This run uses the ASAP7 PDK with modified .lib files. The gates' delay, capacitance and power values were changed, so the results differ from those of the original ASAP7. The other PDK files (.lef, .gds, wire RC) are unchanged.

===== config.mk =====
export PLATFORM = asap7
export DESIGN_NAME = pe_dispatcher
export DESIGN_NICKNAME = d
export VERILOG_FILES = /design/src/rtl/pe_pkg.sv /design/src/rtl/pe_disp_counter.sv /design/src/rtl/pe_dispatcher.sv
export SDC_FILE = /design/constraint.sdc
export NUM_CORES = 1
export LEC_CHECK = 0
export BC_NLDM_LIB_FILES = /design/modified/asap7sc7p5t_AO_RVT_FF_nldm_211120.lib /design/modified/asap7sc7p5t_INVBUF_RVT_FF_nldm_220122.lib /design/modified/asap7sc7p5t_OA_RVT_FF_nldm_211120.lib /design/modified/asap7sc7p5t_SIMPLE_RVT_FF_nldm_211120.lib /design/modified/asap7sc7p5t_SEQ_RVT_FF_nldm_220123.lib
export BUFFER_PORTS_ARGS = -buffer_cell BUFx3_ASAP7_75t_R
export CAP_MARGIN = 20
export CELL_PAD_IN_SITES_DETAIL_PLACEMENT = 1
export CELL_PAD_IN_SITES_GLOBAL_PLACEMENT = 2
export CORE_ASPECT_RATIO = 1.75
export CORE_MARGIN = 2
export CORE_UTILIZATION = 34
export CORNER = BC
export CTS_CLUSTER_SIZE = 25
export DETAILED_ROUTE_END_ITERATION = 7
export PLACE_DENSITY = 0.94
export RECOVER_POWER = 50
export SLEW_MARGIN = 20
export SYNTH_ARGS = -nofsm -noshare
export SYNTH_HDL_FRONTEND = slang
export SYNTH_SLANG_ARGS = --single-unit

===== constraint.sdc =====
# times in ps, capacitances in fF
create_clock -name clk -period 250 [get_ports clk]
set_clock_uncertainty 15 [all_clocks]
set_input_delay 12.5 -clock clk [delete_from_list [all_inputs] [get_ports clk]]
set_output_delay 12.5 -clock clk [all_outputs]
set_load 3 [all_outputs]

===== src/rtl/pe_pkg.sv =====
// Shared types and constants for the pe dispatcher and its helpers.
package pe_pkg;

    localparam int Q_INT_BITS  = 7;
    localparam int Q_FRAC_BITS = 9;
    localparam int W           = Q_INT_BITS + Q_FRAC_BITS;
    localparam int PE_CONN_W   = 3;

    typedef logic [W-1:0] q_t;

    typedef enum logic [1:0] {
        IDLE  = 2'd0,
        ISSUE = 2'd1,
        DRAIN = 2'd2,
        OUT   = 2'd3
    } disp_state_e;

endpackage


===== src/rtl/pe_disp_counter.sv =====
// Loadable up/down counter; clear wins over load, load over inc, inc over dec.
module pe_disp_counter #(
    parameter int para_width = 8
)(
    input  logic                  clk,
    input  logic                  rst_n,
    input  logic                  clr,
    input  logic                  load,
    input  logic [para_width-1:0] load_val,
    input  logic                  inc,
    input  logic                  dec,
    output logic [para_width-1:0] count
);

    // count register with prioritised controls
    always_ff @(posedge clk or negedge rst_n) begin
        if (!rst_n) begin
            count <= '0;
        end else if (clr) begin
            count <= '0;
        end else if (load) begin
            count <= load_val;
        end else if (inc) begin
            count <= count + para_width'(1);
        end else if (dec) begin
            count <= count - para_width'(1);
        end
    end

endmodule


===== src/rtl/pe_dispatcher.sv =====
// Sequences one pe_unit through a dot product: accepts operand pairs,
// drives the pe inputs with accumulate/round controls, waits out the pe
// latency and hands the result downstream.
//
// state | meaning
// IDLE  | waiting for start; pe inputs idle, connection_state 0
// ISSUE | taking operand pairs until len beats have been issued
// DRAIN | pe pipeline settling; capture data_out when the delay expires
// OUT   | result presented until the downstream handshake
module pe_dispatcher
    import pe_pkg::*;
#(
    parameter int para_int_bits   = Q_INT_BITS,
    parameter int para_frac_bits  = Q_FRAC_BITS,
    parameter int para_max_len    = 64,
    parameter int para_pe_latency = 1,
    localparam int LW = $clog2(para_max_len + 1),
    localparam int DW = para_int_bits + para_frac_bits
)(
    input  logic                 clk,
    input  logic                 rst_n,
    input  logic                 start,
    input  logic [LW-1:0]        cfg_len,
    input  logic [PE_CONN_W-1:0] cfg_conn,
    output logic                 busy,
    output logic                 err_len,
    input  logic                 op_valid,
    output logic                 op_ready,
    input  logic [DW-1:0]        op_a,
    input  logic [DW-1:0]        op_b,
    output logic [DW-1:0]        pe_data_in_1,
    output logic [DW-1:0]        pe_data_in_2,
    output logic                 pe_adder_en,
    output logic                 pe_rounder_en,
    output logic [PE_CONN_W-1:0] pe_connection_state,
    input  logic [DW-1:0]        pe_data_out,
    output logic                 res_valid,
    input  logic                 res_ready,
    output logic [DW-1:0]        res_data
);

    // Drain counter must hold para_pe_latency and stay at least one bit wide.
    localparam int CW = $clog2(para_pe_latency + 2);

    disp_state_e          state, state_nxt;
    logic [LW-1:0]        len_q;
    logic [LW-1:0]        issued;
    logic [PE_CONN_W-1:0] conn_q;
    logic [CW-1:0]        drain_cnt;

    logic                 len_legal;
    logic                 start_ok;
    logic                 beat;
    logic                 last_beat;
    logic                 drain_done;

    logic [DW-1:0]        in1_nxt;
    logic [DW-1:0]        in2_nxt;
    logic                 adder_nxt;
    logic                 rounder_nxt;
    logic                 err_nxt;

    assign len_legal  = (cfg_len != '0) && (cfg_len <= LW'(para_max_len));
    assign start_ok   = (state == IDLE) && start && len_legal;
    assign op_ready   = (state == ISSUE) && (issued < len_q);
    assign beat       = op_valid && op_ready;
    assign last_beat  = beat && (issued == len_q - LW'(1));
    assign drain_done = (state == DRAIN) && (drain_cnt == '0);

    assign busy                = (state != IDLE);
    assign res_valid           = (state == OUT);
    assign pe_connection_state = (state == IDLE) ? '0 : conn_q;

    pe_disp_counter #(.para_width(LW)) u_issue_cnt (
        .clk      (clk),
        .rst_n    (rst_n),
        .clr      (start_ok),
        .load     (1'b0),
        .load_val ('0),
        .inc      (beat),
        .dec      (1'b0),
        .count    (issued)
    );

    pe_disp_counter #(.para_width(CW)) u_drain_cnt (
        .clk      (clk),
        .rst_n    (rst_n),
        .clr      (1'b0),
        .load     (last_beat),
        .load_val (CW'(para_pe_latency)),
        .inc      (1'b0),
        .dec      ((state == DRAIN) && (drain_cnt != '0)),
        .count    (drain_cnt)
    );

    // state register
    always_ff @(posedge clk or negedge rst_n) begin
        if (!rst_n) begin
            state <= IDLE;
        end else begin
            state <= state_nxt;
        end
    end

    // next state and next pe drive; non-beat cycles default to a bubble
    always_comb begin
        state_nxt   = state;
        in1_nxt     = '0;
        in2_nxt     = '0;
        adder_nxt   = 1'b1;
        rounder_nxt = 1'b0;
        err_nxt     = 1'b0;
        case (state)
            IDLE: begin
                if (start) begin
                    if (len_legal) begin
                        state_nxt = ISSUE;
                    end else begin
                        err_nxt = 1'b1;
                    end
                end
            end
            ISSUE: begin
                if (beat) begin
                    in1_nxt     = op_a;
                    in2_nxt     = op_b;
                    adder_nxt   = (issued != '0);
                    rounder_nxt = last_beat;
                    if (last_beat) begin
                        state_nxt = DRAIN;
                    end
                end
            end
            DRAIN: begin
                if (drain_done) begin
                    state_nxt = OUT;
                end
            end
            OUT: begin
                if (res_ready) begin
                    state_nxt = IDLE;
                end
            end
            default: state_nxt = IDLE;
        endcase
    end

    // registered pe drive and error pulse
    always_ff @(posedge clk or negedge rst_n) begin
        if (!rst_n) begin
            pe_data_in_1  <= '0;
            pe_data_in_2  <= '0;
            pe_adder_en   <= 1'b1;
            pe_rounder_en <= 1'b0;
            err_len       <= 1'b0;
        end else begin
            pe_data_in_1  <= in1_nxt;
            pe_data_in_2  <= in2_nxt;
            pe_adder_en   <= adder_nxt;
            pe_rounder_en <= rounder_nxt;
            err_len       <= err_nxt;
        end
    end

    // job configuration latched on an accepted start
    always_ff @(posedge clk or negedge rst_n) begin
        if (!rst_n) begin
            len_q  <= '0;
            conn_q <= '0;
        end else if (start_ok) begin
            len_q  <= cfg_len;
            conn_q <= cfg_conn;
        end
    end

    // result capture once the pe latency has elapsed
    always_ff @(posedge clk or negedge rst_n) begin
        if (!rst_n) begin
            res_data <= '0;
        end else if (drain_done) begin
            res_data <= pe_data_out;
        end
    end

endmodule


===== asap7_excerpts/config.mk =====
# Some lines of asap7/config.mk
# The design's config.mk overrides what is set with ?=.
export DONT_USE_CELLS          = *x1p*_ASAP7* *xp*_ASAP7*
export DONT_USE_CELLS          += SDF* ICG*
export MIN_ROUTING_LAYER       ?= M2
export MIN_CLK_ROUTING_LAYER   ?= M4
export MAX_ROUTING_LAYER       ?= M7

===== asap7_excerpts/tech.lef =====
# Some lines of asap7/lef/asap7_tech_1x_201209.lef
LAYER M1
  TYPE ROUTING ;
  DIRECTION VERTICAL ;
  PITCH 0.036 ;
  WIDTH 0.018 ;
END M1
LAYER M2
  TYPE ROUTING ;
  DIRECTION HORIZONTAL ;
  WIDTH 0.018 ;
  PITCH 0.045 0.036 ;
END M2
LAYER M3
  TYPE ROUTING ;
  DIRECTION VERTICAL ;
  PITCH 0.036 ;
  WIDTH 0.018 ;
END M3
LAYER M4
  TYPE ROUTING ;
  DIRECTION HORIZONTAL ;
  PITCH 0.048 ;
  WIDTH 0.024 ;
END M4
LAYER M5
  TYPE ROUTING ;
  DIRECTION VERTICAL ;
  PITCH 0.048 ;
  WIDTH 0.024 ;
END M5
LAYER M6
  TYPE ROUTING ;
  DIRECTION HORIZONTAL ;
  PITCH 0.064 ;
  WIDTH 0.032 ;
END M6
LAYER M7
  TYPE ROUTING ;
  DIRECTION VERTICAL ;
  PITCH 0.064 ;
  WIDTH 0.032 ;
  TYPE ROUTING ;
  DIRECTION VERTICAL ;
END M7
# Some lines of asap7/lef/asap7sc7p5t_28_R_1x_220121a.lef
SITE asap7sc7p5t
  CLASS CORE ;
  SIZE 0.054 BY 0.270 ;
END asap7sc7p5t

===== asap7_excerpts/setRC.tcl =====
# Some lines of asap7/setRC.tcl
# kohm/um and fF/um, for estimates until the routed wires are extracted.
set_layer_rc -layer M2 -resistance 4.62311E-02 -capacitance 1.84542E-01
set_layer_rc -layer M3 -resistance 3.63251E-02 -capacitance 1.53955E-01
set_layer_rc -layer M4 -resistance 2.03083E-02 -capacitance 1.89434E-01
set_layer_rc -layer M5 -resistance 1.93005E-02 -capacitance 1.71593E-01
set_layer_rc -layer M6 -resistance 1.18619E-02 -capacitance 1.76146E-01
set_layer_rc -layer M7 -resistance 1.25311E-02 -capacitance 1.47030E-01
set_wire_rc -signal -resistance 3.23151E-02 -capacitance 1.73323E-01
set_wire_rc -clock -resistance 5.13971E-02 -capacitance 1.44549E-01

===== asap7_excerpts/modified/cells.lib =====
/* Modified .lib (not the original ASAP7 values) */
/* An excerpt, not the whole library; the values are the modified ones that the flow read. Cells:
   for some kinds of gate, the type with the most total area after synthesis of the first run. Some
   cells of the worst setup path after layout of the first run are included. Delay tables are given
   for some arcs of that path, cut to the rows and columns near its slews and loads. Of an arc's
   conditions, only those that set its delay on the path are kept. Further tables are examples, with
   their first few index points only. All files have the units and conditions of the first.
   Everything else is left out. */
/* /design/modified/asap7sc7p5t_AO_RVT_FF_nldm_211120.lib (modified) */
library (asap7sc7p5t_AO_RVT_FF_nldm_211120) {
  delay_model : table_lookup;
  capacitive_load_unit (1,ff);
  leakage_power_unit : "1pW";
  time_unit : "1ps";
  voltage_unit : "1V";
  nom_voltage : 0.77;
  lu_table_template (delay_template_7x7_x1) {
    variable_1 : input_net_transition;
    variable_2 : total_output_net_capacitance;
  }
  power_lut_template (power_template_7x7_x1) {
    variable_1 : input_transition_time;
    variable_2 : total_output_net_capacitance;
  }
  cell (AO21x1_ASAP7_75t_R) {
    area : 0.08748;
    leakage_power () {
      value : 41.0076;
    }
    pin (Y) {
      direction : output;
      function : "(A1 * A2) + (B)";
      max_capacitance : 46.08;
      timing () {
        related_pin : "B";
        timing_sense : positive_unate;
        timing_type : combinational;
        when : "(!A1 * A2)";
        cell_fall (delay_template_7x7_x1) {
          index_1 ("10, 20");
          index_2 ("0.72, 1.44");
          values ( \
            "11.7535, 13.3483", \
            "13.2782, 14.8889" \
          );
        }
      }
      internal_power () {
        related_pin : "B";
        when : "(!A1 * !A2)";
        rise_power (power_template_7x7_x1) {
          index_1 ("5, 10, 20");
          index_2 ("0.72, 1.44");
          values ( \
            "0.160686, 0.168246", \
            "0.152971, 0.159191", \
            "0.148453, 0.154092" \
          );
        }
      }
    }
    pin (A1) {
      direction : input;
      capacitance : 0.818411;
    }
    pin (A2) {
      direction : input;
      capacitance : 0.837108;
    }
    pin (B) {
      direction : input;
      capacitance : 0.837491;
    }
  }
}
/* /design/modified/asap7sc7p5t_INVBUF_RVT_FF_nldm_220122.lib (modified) */
library (asap7sc7p5t_INVBUF_RVT_FF_nldm_211120) {
  lu_table_template (delay_template_7x7_x1) {
    variable_1 : input_net_transition;
    variable_2 : total_output_net_capacitance;
  }
  cell (BUFx2_ASAP7_75t_R) {
    area : 0.0729;
    pin (Y) {
      direction : output;
      function : "A";
      max_capacitance : 92.16;
      timing () {
        related_pin : "A";
        timing_sense : positive_unate;
        timing_type : combinational;
        cell_fall (delay_template_7x7_x1) {
          index_1 ("5, 10");
          index_2 ("1.44, 2.88");
          values ( \
            "14.4667, 16.8539", \
            "16.2356, 18.6247" \
          );
        }
      }
    }
    pin (A) {
      direction : input;
      capacitance : 0.542419;
    }
  }
  cell (BUFx6f_ASAP7_75t_R) {
    area : 0.1458;
    leakage_power () {
      value : 174.823;
    }
    pin (Y) {
      direction : output;
      function : "A";
      max_capacitance : 184.32;
      timing () {
        related_pin : "A";
        timing_sense : positive_unate;
        timing_type : combinational;
        cell_rise (delay_template_7x7_x1) {
          index_1 ("40, 80");
          index_2 ("5.76, 11.52, 23.04");
          values ( \
            "22.1629, 25.4006, 31.2583", \
            "27.1402, 30.486, 36.3529" \
          );
        }
      }
    }
    pin (A) {
      direction : input;
      capacitance : 1.25317;
    }
  }
  cell (INVx1_ASAP7_75t_R) {
    area : 0.04374;
    leakage_power () {
      value : 21.8529;
    }
    pin (Y) {
      direction : output;
      function : "!A";
      max_capacitance : 46.08;
      timing () {
        related_pin : "A";
        timing_sense : negative_unate;
        timing_type : combinational;
        cell_rise (delay_template_7x7_x1) {
          index_1 ("20, 40, 80");
          index_2 ("2.88, 5.76, 11.52");
          values ( \
            "10.1268, 14.9171, 24.3884", \
            "13.5076, 19.2834, 28.9048", \
            "18.1824, 25.9581, 37.6069" \
          );
        }
      }
    }
    pin (A) {
      direction : input;
      capacitance : 0.738413;
    }
  }
}
/* /design/modified/asap7sc7p5t_OA_RVT_FF_nldm_211120.lib (modified) */
library (asap7sc7p5t_OA_RVT_FF_nldm_211120) {
  lu_table_template (delay_template_7x7_x1) {
    variable_1 : input_net_transition;
    variable_2 : total_output_net_capacitance;
  }
  cell (OAI21x1_ASAP7_75t_R) {
    area : 0.11664;
    leakage_power () {
      value : 51.2818;
    }
    pin (Y) {
      direction : output;
      function : "(!A1 * !A2) + (!B)";
      max_capacitance : 46.08;
      timing () {
        related_pin : "A1";
        timing_sense : negative_unate;
        timing_type : combinational;
        cell_rise (delay_template_7x7_x1) {
          index_1 ("5, 10");
          index_2 ("0.72, 1.44");
          values ( \
            "6.70921, 8.39524", \
            "8.03398, 9.69355" \
          );
        }
      }
    }
    pin (A1) {
      direction : input;
      capacitance : 1.15247;
    }
    pin (A2) {
      direction : input;
      capacitance : 1.0034;
    }
    pin (B) {
      direction : input;
      capacitance : 1.28237;
    }
  }
}
/* /design/modified/asap7sc7p5t_SIMPLE_RVT_FF_nldm_211120.lib (modified) */
library (asap7sc7p5t_SIMPLE_RVT_FF_nldm_250407) {
  lu_table_template (delay_template_7x7) {
    variable_1 : input_net_transition;
    variable_2 : total_output_net_capacitance;
  }
  power_lut_template (power_template_7x7) {
    variable_1 : input_transition_time;
    variable_2 : total_output_net_capacitance;
  }
  cell (AND2x2_ASAP7_75t_R) {
    area : 0.08748;
    cell_leakage_power : 58.4893;
    leakage_power () {
      value : 58.4893;
    }
    pin (Y) {
      direction : output;
      function : "(A * B)";
      max_capacitance : 92.16;
      internal_power () {
        related_pin : "B";
        rise_power (power_template_7x7) {
          index_1 ("5, 10, 20");
          index_2 ("1.44, 2.88");
          values ( \
            "0.848887, 0.877234", \
            "0.836051, 0.860829", \
            "0.819897, 0.835223" \
          );
        }
      }
    }
    pin (A) {
      direction : input;
      capacitance : 0.706909;
    }
    pin (B) {
      direction : input;
      capacitance : 0.721264;
    }
  }
  cell (AND3x1_ASAP7_75t_R) {
    area : 0.08748;
    pin (Y) {
      direction : output;
      function : "(A * B * C)";
      max_capacitance : 46.08;
      timing () {
        related_pin : "A";
        timing_sense : positive_unate;
        timing_type : combinational;
        cell_rise (delay_template_7x7) {
          index_1 ("20, 40");
          index_2 ("1.44, 2.88, 5.76, 11.52");
          values ( \
            "23.7988, 28.5232, 37.0052, 53.1986", \
            "27.4445, 32.2907, 40.9444, 57.2053" \
          );
        }
      }
    }
    pin (A) {
      direction : input;
      capacitance : 0.816653;
    }
    pin (B) {
      direction : input;
      capacitance : 0.765559;
    }
    pin (C) {
      direction : input;
      capacitance : 0.806771;
    }
  }
  cell (NAND2x1_ASAP7_75t_R) {
    area : 0.08748;
    cell_leakage_power : 58.4182;
    leakage_power () {
      value : 58.4182;
    }
    pin (Y) {
      direction : output;
      function : "(!A) + (!B)";
      max_capacitance : 46.08;
      timing () {
        related_pin : "A";
        timing_sense : negative_unate;
        timing_type : combinational;
        cell_rise (delay_template_7x7) {
          index_1 ("5, 10, 20");
          index_2 ("0.72, 1.44, 2.88");
          values ( \
            "5.73866, 7.22033, 10.1005", \
            "6.95155, 8.44207, 11.3418", \
            "9.09778, 10.8713, 13.8854" \
          );
        }
      }
    }
    pin (A) {
      direction : input;
      capacitance : 1.34872;
    }
    pin (B) {
      direction : input;
      capacitance : 1.35069;
    }
  }
  cell (NOR2x1_ASAP7_75t_R) {
    area : 0.08748;
    cell_leakage_power : 40.8269;
    leakage_power () {
      value : 40.8269;
    }
    pin (Y) {
      direction : output;
      function : "(!A * !B)";
      max_capacitance : 46.08;
      timing () {
        related_pin : "B";
        timing_sense : negative_unate;
        timing_type : combinational;
        cell_fall (delay_template_7x7) {
          index_1 ("10, 20, 40");
          index_2 ("0.72, 1.44, 2.88");
          values ( \
            "4.82374, 6.16918, 8.55386", \
            "5.991, 7.77002, 10.615", \
            "7.55902, 9.87149, 13.605" \
          );
        }
      }
    }
    pin (A) {
      direction : input;
      capacitance : 1.23107;
    }
    pin (B) {
      direction : input;
      capacitance : 1.24773;
    }
  }
  cell (OR3x1_ASAP7_75t_R) {
    area : 0.08748;
    cell_leakage_power : 50.2366;
    leakage_power () {
      value : 50.2366;
    }
    pin (Y) {
      direction : output;
      function : "(A) + (B) + (C)";
      max_capacitance : 46.08;
      timing () {
        related_pin : "A";
        timing_sense : positive_unate;
        timing_type : combinational;
        cell_rise (delay_template_7x7) {
          index_1 ("5, 10");
          index_2 ("0.72, 1.44");
          values ( \
            "9.48625, 11.4628", \
            "10.8226, 12.8016" \
          );
        }
      }
    }
    pin (A) {
      direction : input;
      capacitance : 0.660232;
    }
    pin (B) {
      direction : input;
      capacitance : 0.619319;
    }
    pin (C) {
      direction : input;
      capacitance : 0.652731;
    }
  }
  cell (TIEHIx1_ASAP7_75t_R) {
    area : 0.04374;
    cell_leakage_power : 0.44972;
    leakage_power () {
      value : 0.44972;
    }
    pin (H) {
      direction : output;
      function : "1";
    }
  }
  cell (XNOR2x2_ASAP7_75t_R) {
    area : 0.16038;
    cell_leakage_power : 160.54;
    leakage_power () {
      value : 160.54;
    }
    pin (Y) {
      direction : output;
      function : "(A * B) + (!A * !B)";
      max_capacitance : 92.16;
      timing () {
        related_pin : "A";
        timing_sense : non_unate;
        timing_type : combinational;
        cell_rise (delay_template_7x7) {
          index_1 ("5, 10");
          index_2 ("1.44, 2.88");
          values ( \
            "15.9662, 17.7121", \
            "16.8558, 18.6059" \
          );
        }
      }
    }
    pin (A) {
      direction : input;
      capacitance : 1.0606;
    }
    pin (B) {
      direction : input;
      capacitance : 0.994053;
    }
  }
}
/* /design/modified/asap7sc7p5t_SEQ_RVT_FF_nldm_220123.lib (modified) */
library (asap7sc7p5t_SEQ_RVT_FF_nldm_220123) {
  lu_table_template (delay_template_7x7) {
    variable_1 : input_net_transition;
    variable_2 : total_output_net_capacitance;
  }
  power_lut_template (passive_power_template_7x1) {
    variable_1 : input_transition_time;
  }
  cell (DFFASRHQNx1_ASAP7_75t_R) {
    area : 0.37908;
    leakage_power () {
      value : 110.589;
    }
    pin (QN) {
      direction : output;
      function : "IQN";
      max_capacitance : 46.08;
      timing () {
        related_pin : "CLK";
        timing_sense : non_unate;
        timing_type : rising_edge;
        cell_fall (delay_template_7x7) {
          index_1 ("10, 20, 40");
          index_2 ("5.76, 11.52, 23.04");
          values ( \
            "52.1324, 66.1141, 91.0521", \
            "54.657, 68.6363, 93.5694", \
            "58.3879, 72.3757, 97.3395" \
          );
        }
      }
    }
    pin (CLK) {
      direction : input;
      capacitance : 0.608814;
      internal_power () {
        when : "(!D * !RESETN * !SETN * !QN)";
        rise_power (passive_power_template_7x1) {
          index_1 ("5, 10, 20");
          values ( \
            "0.42816, 0.421965, 0.415964" \
          );
        }
      }
    }
    pin (D) {
      direction : input;
      capacitance : 0.754349;
    }
    pin (RESETN) {
      direction : input;
      capacitance : 0.97152;
    }
    pin (SETN) {
      direction : input;
      capacitance : 1.409;
    }
    ff (IQN,IQNN) {
      clear : "!SETN";
      clocked_on : "CLK";
      next_state : "!D";
      preset : "!RESETN";
    }
  }
}

# results with the modified .lib
**Yosys cells after proc, flatten, opt, wreduce, memory -nomap -nowiden**

Index checks and enable logic that the tools add are counted.

- Add/subtract/negate cells: 3
- Order comparisons: 2
- Equal/unequal tests: 10
- Muxes and demuxes: 23
- Reduce and logical (&&, ||, !) cells: 17

Operators with widths:

| operator | count |
|---|---|
| 2-to-1 mux 16 bit | 4 |
| 2-to-1 mux 2 bit | 8 |
| 2-to-1 mux 7 bit | 2 |
| nonzero test 7 bit | 2 |
| inequality test 2 bit, second input constant | 5 |
| logical AND 1 bit | 8 |
| case mux 2 bit (4 select lines) | 1 |
| nonzero test 2 bit | 4 |
| adder 7 x 1 -> 7 bit, second input constant | 1 |
| == test 7 bit | 1 |
| <= comparator 7 bit, second input constant | 1 |
| < comparator 7 bit | 1 |
| 2-to-1 mux 1 bit | 7 |
| subtractor 7 x 1 -> 7 bit, second input constant | 1 |
| AND reduction 6 bit | 1 |
| == test 2 bit, second input constant | 2 |
| zero test 2 bit | 2 |
| 2-to-1 mux 3 bit | 1 |
| == test 2 x 1 -> 1 bit, second input constant | 1 |
| inequality test 2 x 1 -> 1 bit, second input constant | 1 |
| subtractor 2 x 1 -> 2 bit, second input constant | 1 |

- Bits in registers: 72
- Input port bits: 63
- Logic and storage cells: 66

**Logic depth before layout (Yosys ltp)**

Gate-level depths: netlist of the first run.

- Depth in word-level cells: 7
- Gate-level depth with buffers: 9
- Mapped depth without buffers: 7

**Hierarchy**

A second synthesis of the first run with hierarchy kept.

- Cell total of the unflattened synthesis: 391
- Area, all modules: 55.681 µm²

Modules (own cells, without submodules):

| module | times used | cells each | area each (µm²) | sequential area each (µm²) |
|---|---|---|---|---|
| pe_dispatcher | 1 | 293 | 43.332 | 23.882 |
| pe_disp_counter (u_issue_cnt) | 1 | 80 | 10.089 | 2.654 |
| pe_disp_counter (u_drain_cnt) | 1 | 18 | 2.260 | 0.758 |

**Worst setup path after synthesis of the first run**

OpenSTA, ideal clock, no wires.

- Path type: register to register
- From: register len_q[2]
- To: register u_drain_cnt.count[0]
- Arrival: 188.1 ps
- Setup slack: 33.8 ps
- Cell stages (with the launch flop): 9
- Clock period less this slack: 216.2 ps
- Path through: DFFASRHQNx1 > AND4x1 > AND2x2 > XNOR2x2 > OAI21x1 > AO21x1 > AND4x1 > BUFx6f > OR2x6

- Cells in the longest elaborated chain, start to end: 5
- Elaborated cells between the ends (all ways): 8
- Those cells by class: add/sub: 1; order compare: 1; eq/ne: 1; mux: 1; reduce/logical: 4

Ends and longest elaborated chain:

| what | RTL line | source |
|---|---|---|
| from (decl) | pe_dispatcher.sv:46 | `logic [LW-1:0] len_q;` |
| from (signal assigned) | pe_dispatcher.sv:171 | `len_q <= cfg_len;` |
| branches (longest 3 deep; another with subtractor 7 x 1 -> 7 bit) | n/a |  |
| logical AND 1 bit * | pe_dispatcher.sv:67 | `assign last_beat = beat && (issued == len_q - LW'(1));` |
| 2-to-1 mux 2 bit or nonzero test 2 bit (tied branches) | n/a |  |
| to (signal assigned) | pe_disp_counter.sv:22 | `count <= load_val;` |
| to (signal assigned) | pe_disp_counter.sv:24 | `count <= count + para_width'(1);` |
| to (signal assigned) | pe_disp_counter.sv:26 | `count <= count - para_width'(1);` |
| to (decl) | pe_disp_counter.sv:12 | `output logic [para_width-1:0] count` |

Every way passes the cells marked *.
A chain may end at the register's enable or synchronous reset.

**Worst setup path in the final report of the first run**

- From: register state[1]
- To: register res_data[11]

- Cells in the longest elaborated chain, start to end: 2

Ends and longest elaborated chain:

| what | RTL line | source |
|---|---|---|
| from (decl) | pe_dispatcher.sv:45 | `disp_state_e state, state_nxt;` |
| from (signal assigned) | pe_dispatcher.sv:101 | `state <= state_nxt;` |
| == test 2 bit | pe_dispatcher.sv:68 | `assign drain_done = (state == DRAIN) && (drain_cnt == '0);` |
| logical AND 1 bit | pe_dispatcher.sv:68 |  |
| to (signal assigned) | pe_dispatcher.sv:181 | `res_data <= pe_data_out;` |
| to (decl) | pe_dispatcher.sv:39 | `output logic [DW-1:0] res_data` |

Every way passes these cells.

**The excerpt's cells in the synthesized netlist of the first run**

Cells by type:

| library cell | count | total area (µm²) |
|---|---|---|
| DFFASRHQNx1 | 72 | 27.294 |
| AND2x2 | 39 | 3.412 |
| AO21x1 | 34 | 2.974 |
| INVx1 | 67 | 2.931 |
| NOR2x1 | 30 | 2.624 |
| XNOR2x2 | 8 | 1.283 |
| AND3x1 | 10 | 0.875 |
| BUFx6f | 5 | 0.729 |
| OR3x1 | 7 | 0.612 |
| OAI21x1 | 4 | 0.467 |
| BUFx2 | 6 | 0.437 |
| NAND2x1 | 2 | 0.175 |
| TIEHIx1 | 1 | 0.044 |
| types not in the excerpt (24) | 48 | 5.861 |
| total | 333 | 49.718 |

**Cell delays on the worst setup path of the routed design of the first run**

Loads are pin plus wire capacitance. Wire resistance can move a delay away from a plain table lookup.

- Path type: register to register
- Launch clock arrival: 52.2 ps

Arc by arc:

| library cell | timing arc | edge in and out | input wire delay (ps) | slew at the input (ps) | load capacitance (fF) | arc delay (ps) | arrival at the output (ps) |
|---|---|---|---|---|---|---|---|
| DFFASRHQNx1 | CLK->QN | rise->fall | 0.0 | 23.5 | 6.98 | 57.6 | 109.8 |
| INVx1 | A->Y | fall->rise | 0.5 | 43.8 | 4.02 | 16.1 | 126.5 |
| AND3x1 | A->Y | rise->rise | 0.3 | 21.8 | 3.70 | 31.1 | 157.9 |
| AND2x2 | B->Y | rise->rise | 0.4 | 28.7 | 16.09 | 40.7 | 199.1 |
| BUFx6f | A->Y | rise->rise | 5.5 | 61.2 | 16.11 | 29.6 | 234.1 |
| NOR2x1 | B->Y | rise->fall | 2.6 | 24.7 | 1.82 | 8.9 | 245.6 |
| AO21x1 | B->Y | fall->fall | 0.4 | 12.0 | 0.83 | 12.3 | 258.3 |
| BUFx2 | A->Y | fall->fall | 0.1 | 5.8 | 1.93 | 15.4 | 273.8 |

- Arrival: 274.2 ps
- Required time: 284.0 ps
- Setup slack: 9.8 ps

# results with the modified .lib
==> reports/metrics.csv, run 1 <==
stage,metric,value,unit
timing,tightest hold margin,3.60,ps
clock_network,clock sinks,72,
logic_synthesis,main combinational cell family by area after synthesis,simple AND/OR/NAND/NOR gates,
drt,wire length per cell,2.18,microns
drt,initial drt markers,81,
cells_and_area,Syn-to-layout area delta,71.0,%
clock_network,TritonCTS Buffers,9,
cells_and_area,"leading cell type in the layout, fill and taps excluded",BUFx2,
placement,worst setup slack before clock tree synthesis,24.2,ps
drt,total length of routed wires,1930,microns
drt,routed via count,4892,
logic_synthesis,total standard cell area after synthesis,49.7,sq um
timing,Least-Margin Pin Slew,179,ps
placement,number of port buffers,119,
floorplan,die width,13.1,microns
timing,Final Hold Violating Endpoints,0,
floorplan,std cell rows,58,
cells_and_area,Final Util,0.599,
setup_path,Worst setup SP type,flip-flop,
global_routing,number of global-route vias before repair,4420,
clock_network,clock tree from TritonCTS,done,
timing,"Worst Setup Slack, final",9.75,ps
global_routing,sum of overflow across all layers after global routing,0,
power,Leak Pwr,30.2,nW
setup_path,endpoint arrival time on the critical path,274,ps
logic_synthesis,compound-cell area share of the yosys netlist,0.115,
timing,RSZ-0062 raised after global routing,false,
power,total power density per cell area,32900,nW/um^2
global_routing,Global Route Usage Sum,0.0695,
logic_synthesis,post-synthesis share of cell area spent on xor and xnor gates,0.0358,
placement,placed standard-cell area,65.9,sq um
logic_synthesis,average footprint of a synthesized cell,0.149,sq um
global_routing,maximum number of pins on one net before global-route repair,41,
run_status,run status,completed,
power,worst IR drop on VDD,0.00983,V
cells_and_area,area of the multi-input gates,17.6,sq um
drt,Detailed Routing Iterations Pass 1,3,
cells_and_area,"Design Area, Final",85.0,sq um
placement,GP Congestion,0.552,
timing,setup TNS,0,ps
logic_synthesis,Gate Count Post-Synth,333,
timing,Max Slew Vio Count,0,
timing,setup violators final,0,
drt,routed vias/inst,5.52,
logic_synthesis,Post-synth top flop,DFFASRHQNx1,
setup_path,largest fanout on the critical path,13,
cells_and_area,ratio of cells with drive above 1 in the final layout,0.588,
global_routing,global-route wire length before repair,2330,microns
cells_and_area,final antenna diode count,0,
timing,relative slew slack,0.442,
clock_network,clock root buffer,BUFx4,
setup_path,critical path capture point type,flip-flop,
logic_synthesis,portion of the post-synthesis area used by sequential elements,0.549,
setup_path,type of the worst setup path,flip-flop to flip-flop,
logic_synthesis,"post-synthesis share of cell area spent on and, or, nand and nor gates",0.203,
clock_network,Clock H-tree levels,3,
timing,final worst-path cycle share,0.961,
logic_synthesis,"post-synthesis share of cell area spent on full adders, half adders and majority gates",0,
drt,post-detailed-route count of antenna-violating nets,0,
worst_hold_path,worst min path class,input port to flip-flop,
floorplan,core box area,142,sq um
setup_path,CP Data Required Time,284,ps
timing,Period minus WS final,240,ps
cells_and_area,FF+latch area,27.3,sq um
logic_synthesis,post-synthesis async set-or-reset flop share,1.00,
cells_and_area,highest-count cells in the layout ignoring fill and taps,"269 x BUFx2, 96 x BUFx3, 72 x DFFASRHQNx1, 72 x TIEHIx1, 67 x INVx1",
placement,post-detail-place hpwl,1060,microns
clock_network,maximum buffer depth of the clock tree,2,
logic_synthesis,post-synthesis sequential element count,72,
clock_network,Worst-Skew Late Latency,53,ps
floorplan,die area,263,sq um
timing,timing-limited maximum frequency,4160,MHz
flow_run,count of maximum capacitance violations,0,
logic_synthesis,number of distinct standard cells referenced by the synthesized netlist,37,
cells_and_area,layout net count,829,
drt,# DRC,0,
cells_and_area,number of filler instances in the final layout,1139,
floorplan,floorplan die height,20.0,microns
floorplan,Initial Utilization,0.350,
floorplan,number of ports placed on the die boundary,120,
clock_network,post-CTS clock slew at the launch and capture registers of the worst setup and hold paths,23,ps
logic_synthesis,YS warnings,1,
## flip-flops by register name, indices dropped and copies added (netlist names)
signal / count
u_issue_cnt.count: 7
len_q: 7
u_drain_cnt.count: 2
err_len: 1
pe_data_in_2: 16
pe_adder_en: 1
state: 2
pe_rounder_en: 1
pe_data_in_1: 16
res_data: 16
conn_q: 3
## worst max-delay path: stages (launching register included)
cell and delay, ps:
DFFASRHQNx1 58, INVx1 16, AND3x1 31, AND2x2 41, BUFx6f 30, NOR2x1 9, AO21x1 12, BUFx2 15
## per-layer routing
| metal | vias up | routed length, microns | part of all wire | global-route usage |
|---|---|---|---|---|
| M1 | 1815 | - | - | - |
| M2 | 2695 | 559 | 0.29 | 0.109 |
| M3 | 285 | 1150 | 0.60 | 0.169 |
| M4 | 97 | 108 | 0.056 | 0.0176 |
| M5 | 0 | 114 | 0.059 | 0.0374 |
| M6 | 0 | 0 | 0 | 0 |
| M7 | - | 0 | 0 | 0 |
## path summary, 6_finish.rpt
path / startpoint / end / slack, ps / depth (start not counted)
max: state[1] / res_data[11] / 10 / 7
min reg2reg: u_drain_cnt.count[1] / u_drain_cnt.count[1] / 23 / 1
max in group asynchronous: rst_n / pe_adder_en / 123 / 5
min in group asynchronous: rst_n / pe_data_in_1[14] / 7 / 5
min: cfg_len[2] / len_q[2] / 4 / 6
max reg2reg: state[1] / res_data[11] / 10 / 7
## what timing repair did
item | CTS | global route
endpoints found under the hold margin | 107 | 101
setup buffers | 0 | 0
hold buffers | 132 | 107
resized for setup | 0 | 0
## where the power goes
part           switching, mW  internal [mW]  total (mW)  leakage, nW
sequential             0.120          0.720       0.840         4.59
clock                  0.193          0.205       0.398         1.19
combinational          0.677          0.882        1.56         24.4
## cells by family after synthesis
kind of cell / count (synthesis)
AND/OR/NAND/NOR: 108
AO/OA/AOI/OAI: 55
XOR/XNOR: 11
other: 1
buffers and inverters: 86
flip-flops: 72
## cells in the mapped netlist (all sizes together), types with 3 or more instances
| cell type | count | share of area |
|---|---|---|
| OA211 | 3 | 0.0070 |
| OAI21 | 4 | 0.0094 |
| INV | 69 | 0.061 |
| OR4 | 3 | 0.0062 |
| AND4 | 4 | 0.0082 |
| NAND2 | 3 | 0.0065 |
| AND3 | 11 | 0.020 |
| BUF | 17 | 0.035 |
| XNOR2 | 9 | 0.029 |
| OR3 | 8 | 0.014 |
| OR2 | 3 | 0.0070 |
| DFFASRHQN | 72 | 0.55 |
| NOR2 | 30 | 0.053 |
| AND2 | 42 | 0.077 |
| OA21 | 4 | 0.0082 |
| AO21 | 34 | 0.060 |
| AOI21 | 4 | 0.0094 |
## stage by stage
stage               power [mW]  instances
floorplan                 1.92        404
global placement          2.17        632
detailed placement        2.19        632
CTS                       2.70        780
global route              2.86        887
finish                    2.80        887
## cell type report
| class | instances | area share |
|---|---|---|
| Clock buffer | 13 | 0.0218 |
| Inverter | 69 | 0.0358 |
| Tap cell | 116 | 0.0398 |
| Clock inverter | 3 | 0.00291 |
| Sequential cell | 72 | 0.321 |
| Tie cell | 72 | 0.0370 |
| Timing Repair Buffer | 368 | 0.335 |
| Multi-Input combinational cell | 174 | 0.207 |
(Power assumes the default switching activity.)
==> run 2, diff against run 1 <==
BUFFER_PORTS_ARGS = not set   (was -buffer_cell BUFx3_ASAP7_75t_R)
CORE_UTILIZATION = 40   (was 34)
DONT_BUFFER_PORTS = 1   (was not set)
PLACE_DENSITY = 0.92   (was 0.94)
RECOVER_POWER = not set   (was 50)
# results with the modified .lib
==> run 2 against run 1 <==
  * The run now ends with negative hold slack unresolved
  * Maximum frequency shrank 0.92%
  * Final area shrank 13%
  * Largest power group unchanged
  * Sequential share of layout area increased by 4.7 points
  * Routed wire length fell by 21%
==> reports/metrics.csv, run 2 (synthesis gave the netlist of run 1 again) <==
stage,metric,value,unit
cells_and_area,Syn-to-layout area delta,49.1,%
floorplan,floorplan die height,18.7,microns
drt,initial drt markers,118,
floorplan,die area,233,sq um
cells_and_area,highest-count cells in the layout ignoring fill and taps,"229 x BUFx2, 72 x DFFASRHQNx1, 72 x TIEHIx1",
setup_path,CP Data Required Time,274,ps
timing,setup TNS,0,ps
flow_run,count of maximum capacitance violations,0,
setup_path,Critical path destination,pe_data_in_2[2],
timing,timing-limited maximum frequency,4120,MHz
drt,wire length per cell,2.04,microns
cells_and_area,"leading cell type in the layout, fill and taps excluded",BUFx2,
clock_network,clock root buffer,BUFx4,
floorplan,Initial Utilization,0.407,
drt,Detailed Routing Iterations Pass 1,3,
setup_path,Reg2Reg Launch Point,u_issue_cnt.count[5],
drt,# DRC,0,
setup_path,Worst setup SP type,flip-flop,
power,total power density per cell area,35200,nW/um^2
global_routing,Global Route Usage Sum,0.0641,
placement,GP Congestion,0.547,
timing,tightest hold margin,-27.9,ps
clock_network,TritonCTS Buffers,9,
clock_network,clock sinks,72,
timing,Least-Margin Pin Slew,147,ps
setup_path,worst setup path startpoint,u_issue_cnt.count[5],
clock_network,post-CTS clock slew at the launch and capture registers of the worst setup and hold paths,21,ps
placement,number of port buffers,0,
run_status,violated checks,negative hold slack,
setup_path,type of the worst setup path,flip-flop to flip-flop,
cells_and_area,biggest registers after layout,"pe_data_in_1 x16, pe_data_in_2 x16, res_data x16",
cells_and_area,"Design Area, Final",74.1,sq um
setup_path,endpoint arrival time on the critical path,267,ps
power,Leak Pwr,24.8,nW
cells_and_area,ratio of cells with drive above 1 in the final layout,0.505,
cells_and_area,number of filler instances in the final layout,966,
setup_path,largest fanout on the critical path,20,
timing,Period minus WS final,242,ps
setup_path,worst r2r dst,pe_data_in_2[2],
drt,M2 wire length,426,microns
cells_and_area,final antenna diode count,0,
timing,Final Hold Violating Endpoints,42,
setup_path,r2r setup slk,8,ps
setup_path,Worst Reg-to-Reg Cells,8,
floorplan,core box area,122,sq um
cells_and_area,layout net count,701,
timing,RSZ-0062 raised after global routing,false,
placement,placed standard-cell area,55.2,sq um
drt,post-detailed-route count of antenna-violating nets,0,
drt,routed vias/inst,5.42,
clock_network,Worst-Skew Late Latency,52,ps
run_status,run status,"finished, violations left",
drt,M3 wire length,874,microns
clock_network,maximum buffer depth of the clock tree,2,
global_routing,sum of overflow across all layers after global routing,0,
placement,post-detail-place hpwl,904,microns
floorplan,number of ports placed on the die boundary,120,
timing,relative slew slack,0.540,
floorplan,die width,12.4,microns
power,worst IR drop on VDD,0.00761,V
timing,Max Slew Vio Count,0,
global_routing,maximum number of pins on one net before global-route repair,73,
clock_network,Post-CTS Setup Inserts,0,
clock_network,Clock H-tree levels,3,
timing,final worst-path cycle share,0.970,
clock_network,clock tree from TritonCTS,done,
floorplan,std cell rows,54,
setup_path,critical path capture point type,flip-flop,
drt,M4 WL,104,microns
global_routing,number of global-route vias before repair,3569,
worst_hold_path,worst min path class,input port to flip-flop,
drt,routed via count,4068,
timing,setup violators final,0,
drt,total length of routed wires,1530,microns
global_routing,global-route wire length before repair,1840,microns
run 2: cell type report:
class,instances,area [sq um],share of cell area
Timing Repair Buffer,240,18.0,0.243
Clock inverter,4,0.321,0.00433
Tap cell,108,3.15,0.0425
Inverter,69,3.05,0.0411
Clock buffer,11,1.56,0.0210
Tie cell,72,3.15,0.0425
Multi-Input combinational cell,174,17.6,0.238
Sequential cell,72,27.3,0.368
run 2: worst min-delay path by stage:
stage | depth (start not counted) | startpoint | slack [ps] | to
after floorplan | 0 | rst_n | -26 | pe_adder_en
after global placement | 0 | rst_n | -10 | pe_data_in_2[1]
after detailed placement | 0 | rst_n | -12 | pe_data_in_2[10]
after CTS | 2 | pe_data_out[14] | -45 | res_data[14]
after global routing | 3 | cfg_len[6] | -30 | len_q[6]
final | 3 | cfg_len[6] | -28 | len_q[6]
run 2: power by group:
group	switching, mW	total [mW]	internal (mW)
clock	0.181	0.357	0.176
combinational	0.639	1.42	0.781
sequential	0.113	0.833	0.720
run 2: worst max-delay path, stage by stage, from the launching register on:
cell	delay, ps
DFFASRHQNx1	55
INVx2	9
AO22x1	15
AO21x1	16
OR3x2	30
NAND2x2	14
BUFx3	31
AND2x2	24
BUFx2	15
run 2: metal layers:
layer  vias up  part of all wire  track usage
M7           -                 0            0
M2        2180              0.28        0.101
M6           0                 0            0
M1        1556                 -            -
M3         233              0.57        0.150
M4          99             0.068       0.0216
M5           0             0.080       0.0376
run 2: what timing repair did:
item                                    in CTS  in global routing
hold buffers                               105                126
endpoints found under the hold margin      142                 68
endpoints found under the setup margin       0                  0
run 2: through the flow:
stage / hold WS (ps) / util / setup WS [ps] / cells / power [mW]
after floorplan: -25.7 / - / 33.8 / 404 / 1.92
after global placement: -10.3 / 0.452 / 25.4 / 504 / 1.96
after detailed placement: -12.1 / 0.452 / 24.2 / 504 / 1.98
after CTS: -45.2 / 0.532 / 22.5 / 624 / 2.47
after global routing: -29.8 / 0.608 / 4.13 / 750 / 2.68
final: -27.9 / 0.608 / 7.53 / 750 / 2.61
